--- src/rtl/regfile_pkg.sv ---
// Shared definitions for the register-file write side.
//   REG_ADDR_W / REG_DATA_W : register address / data widths
//   REG_ZERO                : hard-wired zero register, never written
//   wb_req_t                : one pending write {valid, waddr, data}
package regfile_pkg;
  localparam int REG_ADDR_W = 5;
  localparam int REG_DATA_W = 32;
  localparam logic [REG_ADDR_W-1:0] REG_ZERO = '0;

  typedef struct packed {
    logic                  valid;
    logic [REG_ADDR_W-1:0] waddr;
    logic [REG_DATA_W-1:0] data;
  } wb_req_t;
endpackage

--- src/rtl/regfile_writeback_wb_fifo.sv ---
// wb_fifo: DEPTH-entry FIFO of wb_req_t buffering mult/div results.
//   clk, rst         : clock, synchronous active-high reset
//   push_i/push_req_i: enqueue push_req_i at wr pointer
//   pop_i            : retire head entry (caller guarantees non-empty)
//   squash_i/addr    : clear valid of every buffered entry with that waddr
//   qa/qb_addr_i     : lookup addresses; qa/qb_hit_o per-entry matches
//   head_o, count_o  : head entry and occupancy
// A squashed entry keeps its slot; only its valid bit drops, so it still
// drains in order and produces no write.
module wb_fifo
  import regfile_pkg::*;
#(
  parameter  int DEPTH = 2,
  localparam int PTR_W = $clog2(DEPTH),
  localparam int CNT_W = $clog2(DEPTH+1)
) (
  input  logic                  clk,
  input  logic                  rst,
  input  logic                  push_i,
  input  wb_req_t               push_req_i,
  input  logic                  pop_i,
  input  logic                  squash_i,
  input  logic [REG_ADDR_W-1:0] squash_addr_i,
  input  logic [REG_ADDR_W-1:0] qa_addr_i,
  input  logic [REG_ADDR_W-1:0] qb_addr_i,
  output wb_req_t               head_o,
  output logic [CNT_W-1:0]      count_o,
  output logic [DEPTH-1:0]      qa_hit_o,
  output logic [DEPTH-1:0]      qb_hit_o
);
  wb_req_t          mem_q [DEPTH];
  wb_req_t          mem_d [DEPTH];
  logic [PTR_W-1:0] wr_q, wr_d, rd_q, rd_d;
  logic [CNT_W-1:0] cnt_q, cnt_d;

  // Order matters: squash hits only entries already buffered, then the
  // push lands, so a same-edge push to the squashed address survives.
  always_comb begin
    for (int i = 0; i < DEPTH; i++) mem_d[i] = mem_q[i];
    wr_d  = wr_q;
    rd_d  = rd_q;
    cnt_d = cnt_q;
    if (squash_i) begin
      for (int i = 0; i < DEPTH; i++)
        if (mem_q[i].valid && mem_q[i].waddr == squash_addr_i)
          mem_d[i].valid = 1'b0;
    end
    if (pop_i) begin
      mem_d[rd_q].valid = 1'b0;
      rd_d = rd_q + PTR_W'(1);
    end
    if (push_i) begin
      mem_d[wr_q] = push_req_i;
      wr_d = wr_q + PTR_W'(1);
    end
    case ({push_i, pop_i})
      2'b10:   cnt_d = cnt_q + CNT_W'(1);
      2'b01:   cnt_d = cnt_q - CNT_W'(1);
      default: cnt_d = cnt_q;
    endcase
  end

  always_ff @(posedge clk) begin
    if (rst) begin
      for (int i = 0; i < DEPTH; i++) mem_q[i] <= '0;
      wr_q  <= '0;
      rd_q  <= '0;
      cnt_q <= '0;
    end else begin
      for (int i = 0; i < DEPTH; i++) mem_q[i] <= mem_d[i];
      wr_q  <= wr_d;
      rd_q  <= rd_d;
      cnt_q <= cnt_d;
    end
  end

  for (genvar i = 0; i < DEPTH; i++) begin : g_hit
    assign qa_hit_o[i] = mem_q[i].valid && (mem_q[i].waddr == qa_addr_i);
    assign qb_hit_o[i] = mem_q[i].valid && (mem_q[i].waddr == qb_addr_i);
  end

  assign head_o  = mem_q[rd_q];
  assign count_o = cnt_q;
endmodule

--- src/rtl/regfile_writeback.sv ---
// regfile_writeback: owner of the register file write port.
//   clk, rst                 : clock (regfile writes on negedge), sync reset
//   pipe_*                   : MEM/WB pipeline result (has priority)
//   md_valid/md_ready/md_*   : mult/div result handshake, buffered in wb_fifo
//   rs/rt_addr, rs/rt_pending: decode query for buffered (not yet written) regs
//   regWrite/regWaddr/data   : registered write port
//   md_count                 : buffered entry count
module regfile_writeback
  import regfile_pkg::*;
#(
  parameter int DEPTH  = 2,
  parameter int DATA_W = 32,
  parameter int ADDR_W = 5
) (
  input  logic                       clk,
  input  logic                       rst,
  input  logic                       pipe_regwrite,
  input  logic                       pipe_memtoreg,
  input  logic [ADDR_W-1:0]          pipe_waddr,
  input  logic [DATA_W-1:0]          pipe_aluresult,
  input  logic [DATA_W-1:0]          pipe_memdata,
  input  logic                       md_valid,
  output logic                       md_ready,
  input  logic [ADDR_W-1:0]          md_waddr,
  input  logic [DATA_W-1:0]          md_data,
  input  logic [ADDR_W-1:0]          rs_addr,
  input  logic [ADDR_W-1:0]          rt_addr,
  output logic                       rs_pending,
  output logic                       rt_pending,
  output logic                       regWrite,
  output logic [ADDR_W-1:0]          regWaddr,
  output logic [DATA_W-1:0]          data,
  output logic [$clog2(DEPTH+1)-1:0] md_count
);
  localparam int CNT_W = $clog2(DEPTH+1);

  // Buffered entries are wb_req_t, whose field widths come from the package.
  if (DATA_W != REG_DATA_W || ADDR_W != REG_ADDR_W) begin : g_bad_width
    $error("regfile_writeback: DATA_W/ADDR_W must match regfile_pkg");
  end
  if (DEPTH < 2 || (DEPTH & (DEPTH-1)) != 0) begin : g_bad_depth
    $error("regfile_writeback: DEPTH must be a power of 2, >= 2");
  end

  logic              regwrite_q, regwrite_d;
  logic [ADDR_W-1:0] waddr_q, waddr_d;
  logic [DATA_W-1:0] data_q, data_d;

  logic              pipe_win, fifo_pop, md_push;
  wb_req_t           md_req, head;
  logic [CNT_W-1:0]  cnt;
  logic [DEPTH-1:0]  rs_hit, rt_hit;

  // A pipe write to the zero register is no write at all, so it frees the slot.
  assign pipe_win = pipe_regwrite && (pipe_waddr != REG_ZERO);
  assign fifo_pop = !pipe_win && (cnt != '0);

  // Ready depends on the pre-edge count: a full FIFO refuses even while draining.
  assign md_ready = !rst && (cnt < CNT_W'(DEPTH));
  // Results for $0 complete the handshake but are never stored.
  assign md_push  = md_valid && md_ready && (md_waddr != REG_ZERO);
  assign md_req   = '{valid: 1'b1, waddr: md_waddr, data: md_data};

  wb_fifo #(.DEPTH(DEPTH)) u_fifo (
    .clk          (clk),
    .rst          (rst),
    .push_i       (md_push),
    .push_req_i   (md_req),
    .pop_i        (fifo_pop),
    .squash_i     (pipe_win),
    .squash_addr_i(pipe_waddr),
    .qa_addr_i    (rs_addr),
    .qb_addr_i    (rt_addr),
    .head_o       (head),
    .count_o      (cnt),
    .qa_hit_o     (rs_hit),
    .qb_hit_o     (rt_hit)
  );

  // Squashed heads drain as a non-write; address/data then hold like idle.
  always_comb begin
    regwrite_d = 1'b0;
    waddr_d    = waddr_q;
    data_d     = data_q;
    if (pipe_win) begin
      regwrite_d = 1'b1;
      waddr_d    = pipe_waddr;
      data_d     = pipe_memtoreg ? pipe_memdata : pipe_aluresult;
    end else if (fifo_pop && head.valid) begin
      regwrite_d = 1'b1;
      waddr_d    = head.waddr;
      data_d     = head.data;
    end
  end

  always_ff @(posedge clk) begin
    if (rst) begin
      regwrite_q <= 1'b0;
      waddr_q    <= '0;
      data_q     <= '0;
    end else begin
      regwrite_q <= regwrite_d;
      waddr_q    <= waddr_d;
      data_q     <= data_d;
    end
  end

  assign rs_pending = (|rs_hit) && (rs_addr != REG_ZERO);
  assign rt_pending = (|rt_hit) && (rt_addr != REG_ZERO);
  assign regWrite   = regwrite_q;
  assign regWaddr   = waddr_q;
  assign data       = data_q;
  assign md_count   = cnt;
endmodule

--- config.mk ---
export PLATFORM = ihp-sg13g2
export DESIGN_NAME = regfile_writeback
export DESIGN_NICKNAME = d
export VERILOG_FILES = /design/src/rtl/regfile_pkg.sv /design/src/rtl/regfile_writeback_wb_fifo.sv /design/src/rtl/regfile_writeback.sv
export SDC_FILE = /design/constraint.sdc
export NUM_CORES = 1
export LEC_CHECK = 0
export ABC_CLOCK_PERIOD_IN_PS = 1800
export BUFFER_PORTS_ARGS = -buffer_cell sg13g2_buf_2
export CORE_MARGIN = 35
export CORE_UTILIZATION = 40
export DETAILED_ROUTE_END_ITERATION = 8
export GPL_TIMING_DRIVEN = 0
export SLEW_MARGIN = 20
export SYNTH_ARGS = -nofsm -noshare
export SYNTH_HDL_FRONTEND = slang
export SYNTH_HIERARCHICAL = 1
export SYNTH_SLANG_ARGS = --single-unit
--- constraint.sdc ---
create_clock -name clk -period 1.8 [get_ports clk]
set_input_delay 0.27 -clock clk [delete_from_list [all_inputs] [get_ports clk]]
set_output_delay 0.27 -clock clk [all_outputs]
set_load 0.01 [all_outputs]
==> results of run 1 <==
## report_power, final
| group | switching, W | internal [W] |
|---|---|---|
| clock network | 0.00107 | 0.00265 |
| logic | 0.000670 | 0.000676 |
| registers | 0.0000771 | 0.00384 |
| total | 0.00182 | 0.00716 |
## metrics by stage
stage                     instances  setup TNS (ns)  area [um2]  power [W]  hold slack, ns
after floorplan                 909               0       13810   0.004804          0.2773
after global placement         1070               0       15270   0.005206          0.2855
after detailed placement       1126          -7.228       15670   0.005291          0.2886
after CTS                      1184               0       17240   0.009010         0.04536
after global routing           1184               0       17240   0.009293         0.01126
final                          1184               0       17240   0.008982         0.06520
## synth_stat cells (2+ instances only)
library cell / instances
a21oi_1: 62
a21oi_2: 20
a221oi_1: 38
and2_1: 2
and3_1: 38
buf_1: 31
buf_16: 2
buf_2: 14
buf_4: 11
buf_8: 11
dfrbpq_1: 119
inv_1: 77
mux2_1: 74
nand2_1: 162
nand2_2: 21
nand2b_1: 36
nor2_1: 8
nor2b_1: 7
nor4_1: 9
o21ai_1: 4
tiehi: 2
xnor2_1: 11
xor2_1: 23
## critical path, stage by stage, from the launching register on
cell,delay [ns]
dfrbpq_1,0.23
nor2_1,0.16
and3_1,0.21
buf_8,0.11
nor2b_2,0.14
buf_8,0.10
buf_2,0.18
buf_16,0.12
buf_2,0.16
nand2_2,0.08
a21oi_2,0.07
## cells by family after synthesis
family / count (synthesis)
AOI/OAI and AO/OA: 125
xor gates and xnor gates: 34
buffers and inverters: 146
DFF: 119
muxes: 74
other: 2
and+or+nand+nor: 290
## how the worst max path moves through the flow
stage	slack [ns]	end	start
detailed placement	-0.30	u_fifo/mem_q[0][24]	rst
CTS	0.03	data[4]	register
global route	0.01	u_fifo/mem_q[1][33]	u_fifo/count_o[1]
global placement	0.15	u_fifo/count_o[1]	pipe_waddr[1]
floorplan	0.45	u_fifo/count_o[1]	pipe_waddr[3]
finish	0.11	u_fifo/mem_q[0][32]	u_fifo/count_o[1]
## layer usage
layer	global-route usage	up-vias	wire length [um]
Metal4	0	4	417
Metal3	0.1257	92	16330
Metal5	0	-	13
Metal1	-	3368	-
Metal2	0.1826	2959	19070
## cell type report
type                    count  share of cell area
flip-flops and latches    119              0.3382
plain buffers              69             0.04999
clock buffers              49             0.08725
inverters                  77             0.02431
repair buffers            217              0.1089
tie cells                 121             0.05094
clock inverters             9            0.002842
multi-input cells         523              0.3375
## timing repair
item,CTS,global route
hold endpoints to repair,0,0
pin swaps,0,0
setup endpoints to repair,27,7
resized for setup,5,1
setup buffers,0,0
## sequential cells by signal (all words and copies together), names as in the netlist, named ones only
name / count
data: 32
u_fifo/count_o: 2
u_fifo/mem_q: 76
u_fifo/rd_q: 1
regWaddr: 5
u_fifo/wr_q: 1
regWrite: 1
==> results_dict.tcl, run 1 <==
set metrics [dict create \
    status "finished, violations left" \
    violations "fanout limit" \
    final_cell_mix "buf_2, nand2_1, tiehi" \
    start_kind "register" \
    multi_input_area_um2 5819 \
    rsz0062_at_grt "false" \
    antenna_found_initial 0 \
    final_common_cell "buf_2" \
    grt_pass1_vias 6934 \
    die_area_um2 62450 \
    first_pass_iters 4 \
    synthCells 790 \
    hold_viol 0 \
    yosys.area_share.simple 0.1954 \
    p_leak_nw 978.8 \
    synth_compound_area_frac 0.1123 \
    cts_buffers 49 \
    avgSynthCellArea_um2 16.38 \
    synth.top_cells.by_area "dfrbpq_1, mux2_1, nand2_1" \
    grt-ovfl-total 0 \
    drv_cap 0 \
    cp_max_fo 8 \
    dp_hpwl_um 29560 \
    nNetsFinal 1298 \
    ys_ff_latch 119 \
    timing.final.ws_setup_ns 0.1131 \
    hp-start "md_data[23]" \
    wl_per_cell_um 30.26 \
    holdBufCountCts 0 \
    synth-seq-area-share 0.4504 \
    clk_path_buf_depth 3 \
    drt_iter0_drc 310 \
    ir_drop_v 0.009477 \
    synth-xor-area-share 0.03813 \
    reg2reg_setup_slack_ns 0.11 \
    grt_usage 0.07570 \
    drv_slew 0 \
    drv_fanout 1 \
    finalSetupViolations 0 \
    grt_pass1_wl_um 51640 \
    slew_headroom 0.8835 \
    globalplace.congestion 0.5512 \
    rows 46 \
    io_pins 164 \
    crit_type "reg2reg" \
    antenna_cells 0 \
    clockRootBuffer "buf_8" \
    synth_flop_cell "dfrbpq_1" \
    min_period_ns 1.687 \
    synth_comb_area_leader "simple AND/OR/NAND/NOR gates" \
    dpl_worst_slack_ns -0.3029 \
    seqCellArea_um2 5830 \
    fp.dieW_um 249.9 \
    fin_util 0.5523 \
    yosysTopAreaCellShare 0.4504 \
    vias 6423 \
    die_h_um 249.9 \
    grt_max_degree 17 \
    hp-class "in2reg" \
    r2r_start "u_fifo/count_o[1]" \
    drtAntennaViolNets 0 \
    path_clk_slew_ns 0.02 \
    hold_depth 3 \
    area_growth_pct 33.18 \
    clk_latency_ns 0.38 \
    cp-end-kind "register" \
    drc 0 \
    tightest_slew_ns 0.2922 \
    viasPerCell 5.425 \
    synth_area_leader_cell "dfrbpq_1" \
    finClkSkew_ns 0.01708 \
    rr_endpoint "u_fifo/mem_q[0][32]" \
    cts_tree "done" \
    fmax_mhz 592.8 \
    n_tap_cell 0 \
    cts.sinks 119 \
    finalCritPeriodShare 0.9372 \
    whs_endpoint "u_fifo/mem_q[0][23]" \
    wl_um 35830 \
    synth.area.mux_share 0.1037 \
    ctsHtreeMaxLevel 5 \
    layout-drive-gt1-share 0.2500 \
    synth.distinct_cells 31 \
    io_buffer_count 161 \
    yosysWarnings 4 \
    arrival_ns 1.92 \
    initial_utilization 0.4147 \
    core_area_um2 31210 \
    cp.required_ns 2.03 \
    fillers 1782 \
    power_density_nw_per_um2 521.0 \
    synth_area_um2 12940 \
    rr_worst_depth 10 \
]
Note: power is estimated with default switching activity, not from simulation.
==> run 2, diff against run 1 <==
--- a/config.mk
+++ b/config.mk
@@ -10,7 +10,6 @@
 export CORE_MARGIN = 35
 export CORE_UTILIZATION = 40
 export DETAILED_ROUTE_END_ITERATION = 8
-export GPL_TIMING_DRIVEN = 0
 export SLEW_MARGIN = 20
 export SYNTH_ARGS = -nofsm -noshare
 export SYNTH_HDL_FRONTEND = slang
==> results_dict.tcl, run 2 (synthesis gave the netlist of run 1 again) <==
set metrics [dict create \
    rsz0062_at_grt "false" \
    p_leak_nw 996.3 \
    crit_end "rt_pending" \
    ctsHtreeMaxLevel 5 \
    drtAntennaViolNets 0 \
    grt_max_degree 17 \
    wl_um 31950 \
    fin_util 0.5368 \
    power_density_nw_per_um2 525.5 \
    n_tap_cell 0 \
    reg2reg_setup_slack_ns 0.41 \
    final_area_um2 16760 \
    status "finished, violations left" \
    viasPerCell 5.285 \
    cts.sinks 119 \
    cts_resized 0 \
    rr_worst_depth 6 \
    violations "fanout limit" \
    placed_area_um2 15200 \
    timing.final.ws_setup_ns 0.2558 \
    initial_utilization 0.4147 \
    drc 0 \
    clk_path_buf_depth 3 \
    tightest_slew_ns 0.3824 \
    cp_max_fo 5 \
    rows 46 \
    grt_pass1_wl_um 46930 \
    dp_hpwl_um 26240 \
    start_kind "register" \
    die_area_um2 62450 \
    pwr-share-comb 0.134 \
    final_cell_mix "buf_2, nand2_1, tiehi" \
    hold_slack_ns 0.07606 \
    grt_busiest_layer "Metal2" \
    grt_usage 0.06721 \
    drt_iter0_drc 307 \
    die_h_um 249.9 \
    vias 6094 \
    min_period_ns 1.544 \
    clockRootBuffer "buf_8" \
    dpl_worst_slack_ns 0.1812 \
    grt_pass1_vias 6619 \
    crit_type "reg2out" \
    cts_setup_buffers 0 \
    pwr-share-seq 0.447 \
    clk_latency_ns 0.37 \
    metal3_usage 0.1138 \
    finalSetupViolations 0 \
    drv_slew 0 \
    slew_headroom 0.8475 \
    first_pass_iters 4 \
    largest_register_ff_count 76 \
    layout-drive-gt1-share 0.2359 \
    p_sw_frac 0.1959 \
    arrival_ns 1.27 \
    cts_buffers 49 \
    internal-power_w 0.007079 \
    p_switching_w 0.001725 \
    io_pins 164 \
    globalplace.congestion 0.5496 \
    regMostFlops "u_fifo/mem_q" \
    cp.required_ns 1.53 \
    antenna_found_initial 0 \
    area_growth_pct 29.45 \
    metal2_usage 0.1593 \
    final_common_cell "buf_2" \
    grt-ovfl-total 0 \
    holdBufCountCts 0 \
    fp.dieW_um 249.9 \
    finClkSkew_ns 0.005394 \
    finalCritPeriodShare 0.8579 \
    drv_cap 0 \
    rr_endpoint "data[17]" \
    finalSetupTns_ns 0 \
    cts_tree "done" \
    hp-class "in2reg" \
    drv_fanout 1 \
    worstSetupStartpoint "u_fifo/mem_q[0][33]" \
    io_buffer_count 163 \
    clockPowerShare 0.419 \
    metal4_usage 0 \
    cp-end-kind "output port" \
    path_clk_slew_ns 0.02 \
    ir_drop_v 0.009387 \
    antenna_cells 0 \
    wl_per_cell_um 27.71 \
    hold_viol 0 \
    nNetsFinal 1267 \
    fmax_mhz 647.6 \
    core_area_um2 31210 \
]
[run 2: changes by cell type in the layout (fill, tap and decap cells not counted)]
cell / before / now
buf_2: 181 / 175
buf_16: 18 / 16
buf_1: 81 / 74
buf_8: 44 / 38
buf_4: 11 / 1
[run 2: how the worst min path moves through the flow]
stage                   startpoint                   to  slack (ns)  cells past startpoint
2_1_floorplan   u_fifo/mem_q[0][0]   u_fifo/mem_q[0][0]        0.28                      2
3_3_place_gp   u_fifo/mem_q[1][18]  u_fifo/mem_q[1][18]        0.29                      2
3_5_place_dp    u_fifo/mem_q[1][3]   u_fifo/mem_q[1][3]        0.29                      2
4_1_cts                md_data[17]  u_fifo/mem_q[0][17]        0.05                      3
5_1_grt                md_data[17]  u_fifo/mem_q[0][17]        0.04                      3
6_report               md_data[17]  u_fifo/mem_q[0][17]        0.08                      3
[run 2: worst max-delay path, stage by stage (launching register included)]
cell      delay, ns
dfrbpq_1       0.28
xor2_1         0.12
nor4_1         0.17
and3_1         0.15
nor2_1         0.04
a21oi_1        0.06
buf_2          0.09
[run 2: cell type report]
type                            count  area (um2)
Fill cell                        1808       14460
Sequential cell                   119        5830
Multi-Input combinational cell    523        5819
Timing Repair Buffer              255        2257
Clock buffer                       49        1504
Tie cell                          121       878.2
Inverter                           77       419.1
Clock inverter                      9       48.99
[run 2: metal layers]
metal   routed length [um]  part of all wire  vias up
Metal2               16400              0.51     2729
Metal5                   0                 0        -
Metal1                   -                 -     3307
Metal3               15010              0.47       58
Metal4                 539             0.017        0
[run 2: power groups by stage]
stage | combinational [W] | sequential (W) | clock [W]
2_1_floorplan | 0.000864 | 0.00394 | 0
3_3_place_gp | 0.00117 | 0.00396 | 0
4_1_cts | 0.00119 | 0.00394 | 0.00372
5_1_grt | 0.00130 | 0.00396 | 0.00386
3_5_place_dp | 0.00118 | 0.00397 | 0
6_report | 0.00118 | 0.00394 | 0.00369
[run 2: metrics by stage]
stage / power, W / std cells
final: 0.008806 / 1153
after global routing: 0.009124 / 1153
after CTS: 0.008850 / 1153
after detailed placement: 0.005147 / 1095
after global placement: 0.005134 / 1095
after floorplan: 0.004804 / 909
==> run 3, diff against run 2 <==
--- a/config.mk
+++ b/config.mk
@@ -7,9 +7,12 @@
 export LEC_CHECK = 0
 export ABC_CLOCK_PERIOD_IN_PS = 1800
 export BUFFER_PORTS_ARGS = -buffer_cell sg13g2_buf_2
+export CELL_PAD_IN_SITES_DETAIL_PLACEMENT = 1
+export CELL_PAD_IN_SITES_GLOBAL_PLACEMENT = 1
 export CORE_MARGIN = 35
-export CORE_UTILIZATION = 40
+export CORE_UTILIZATION = 25
 export DETAILED_ROUTE_END_ITERATION = 8
+export PLACE_DENSITY_LB_ADDON = 0.1
 export SLEW_MARGIN = 20
 export SYNTH_ARGS = -nofsm -noshare
 export SYNTH_HDL_FRONTEND = slang
==> results_dict.tcl, run 3 (synthesis gave the netlist of run 1 again) <==
set metrics [dict create \
    ir_drop_v 0.004840 \
    worstSetupStartpoint "u_fifo/mem_q[0][32]" \
    tightest_slew_ns 0.3419 \
    clockRootBuffer "buf_8" \
    grt_max_degree 17 \
    drv_cap 0 \
    fmax_mhz 628.1 \
    multi_input_area_um2 5819 \
    core_area_um2 50630 \
    grt_usage 0.05366 \
    timing.final.ws_setup_ns 0.2078 \
    viasPerCell 5.216 \
    drv_slew 0 \
    cts.sinks 119 \
    wl_per_cell_um 31.54 \
    wl_um 36370 \
    total_power_w 0.008847 \
    regMostFlops "u_fifo/mem_q" \
    grt_pass1_vias 6981 \
    die_h_um 297.5 \
    rr_endpoint "data[17]" \
    path_cells "xor2_1 -> nor4_1 -> and3_1 -> nor2_1 -> a21oi_1 -> buf_2" \
    path_depth 6 \
    arrival_ns 1.32 \
    fillers 3681 \
    final_cell_mix "buf_2, nand2_1, tiehi" \
    seqCellArea_um2 5830 \
    start_kind "register" \
    io_pins 164 \
    area_growth_pct 28.92 \
    clk_latency_ns 0.37 \
    final_common_cell "buf_2" \
    rows 59 \
    first_pass_iters 4 \
    crit_type "reg2out" \
    drt_iter0_drc 139 \
    die_area_um2 88530 \
    grt_pass1_wl_um 52920 \
    crit_end "rt_pending" \
    hp-class "in2reg" \
    clk_path_buf_depth 3 \
    cp_max_fo 5 \
    reg2reg_setup_slack_ns 0.37 \
    fp.dieW_um 297.5 \
    ctsHtreeMaxLevel 5 \
    cts_setup_buffers 0 \
    dpl_worst_slack_ns 0.1603 \
    hold_slack_ns 0.07638 \
    power_density_nw_per_um2 530.2 \
    wl_metal2_um 17360 \
    cp-end-kind "output port" \
    finalSetupViolations 0 \
    path_clk_slew_ns 0.02 \
    globalplace.congestion 0.5092 \
    critPathBufInv 1 \
    initial_utilization 0.2556 \
    violations "fanout limit" \
    cp.required_ns 1.53 \
    p_leak_nw 2115 \
    dr_wl_metal3_um 18900 \
    cpLargestDelayFamily "simple AND/OR/NAND/NOR gates" \
    hold_depth 3 \
    hold_viol 0 \
    finalSetupTns_ns 0 \
    rr_worst_depth 6 \
    slew_headroom 0.8637 \
    cts_resized 0 \
    antenna_cells 0 \
    antenna_found_initial 0 \
    status "finished, violations left" \
    finClkSkew_ns 0.006578 \
    slowest_delay_ns 0.32 \
    drv_fanout 1 \
    cts_tree "done" \
    vias 6014 \
    holdBufCountCts 0 \
    cts_buffers 49 \
    largest_register_ff_count 76 \
    wl_metal4_um 113 \
    min_period_ns 1.592 \
    io_buffer_count 163 \
    dp_hpwl_um 30310 \
    finalCritPeriodShare 0.8846 \
    grt-ovfl-total 0 \
    drc 0 \
    crit_slowest_cell "dfrbpq_1" \
    rsz0062_at_grt "false" \
    drtAntennaViolNets 0 \
    n_tap_cell 0 \
    layout-drive-gt1-share 0.2324 \
    nNetsFinal 1267 \
]
-- run 3: cell types whose count changed in the layout (fill, tap and decap cells not counted) --
cell / before / now
buf_1: 74 / 78
buf_2: 175 / 174
buf_4: 1 / 3
buf_8: 38 / 33
-- run 3: through the flow --
step	std cells	utilization	instance area (um2)
2_1_floorplan	909	-	13810
3_3_place_gp	1095	0.2989	15130
3_5_place_dp	1095	0.2989	15130
4_1_cts	1153	0.3296	16690
5_1_grt	1153	0.3296	16690
6_report	1153	0.3296	16690
-- run 3: how the worst min path moves through the flow --
stage,start,end
2_1_floorplan,u_fifo/mem_q[0][0],u_fifo/mem_q[0][0]
3_5_place_dp,u_fifo/mem_q[0][12],u_fifo/mem_q[0][12]
5_1_grt,md_data[22],u_fifo/mem_q[0][22]
6_report,md_data[22],u_fifo/mem_q[0][22]
3_3_place_gp,u_fifo/mem_q[1][24],u_fifo/mem_q[1][24]
4_1_cts,md_data[21],u_fifo/mem_q[0][21]
-- run 3: routing by layer --
metal   part of all wire  vias up  track usage
Metal2              0.48     2702       0.1123
Metal4            0.0031        0            0
Metal5                 0        -            0
Metal1                 -     3304            -
Metal3              0.52        8       0.1027
-- run 3: layout make-up --
cell class | count | area share
clock buffers | 49 | 0.09014
clock inverters | 9 | 0.002936
inverters | 77 | 0.02512
multi-input cells | 523 | 0.3487
flip-flops and latches | 119 | 0.3494
tie cells | 121 | 0.05263
repair buffers | 255 | 0.1311
-- run 3: tightest hold or removal path, delay by kind of cell --
family | cells | cell delay, ns
buffers and inverters | 1 | 0.07
AO/OA/AOI/OAI | 1 | 0.04
AND/OR/NAND/NOR | 1 | 0.03
-- run 3: power breakdown --
part / total (W) / internal (W) / switching (W)
logic: 0.00119 / 0.000583 / 0.000604
clock network: 0.00371 / 0.00264 / 0.00107
registers: 0.00395 / 0.00384 / 0.000104
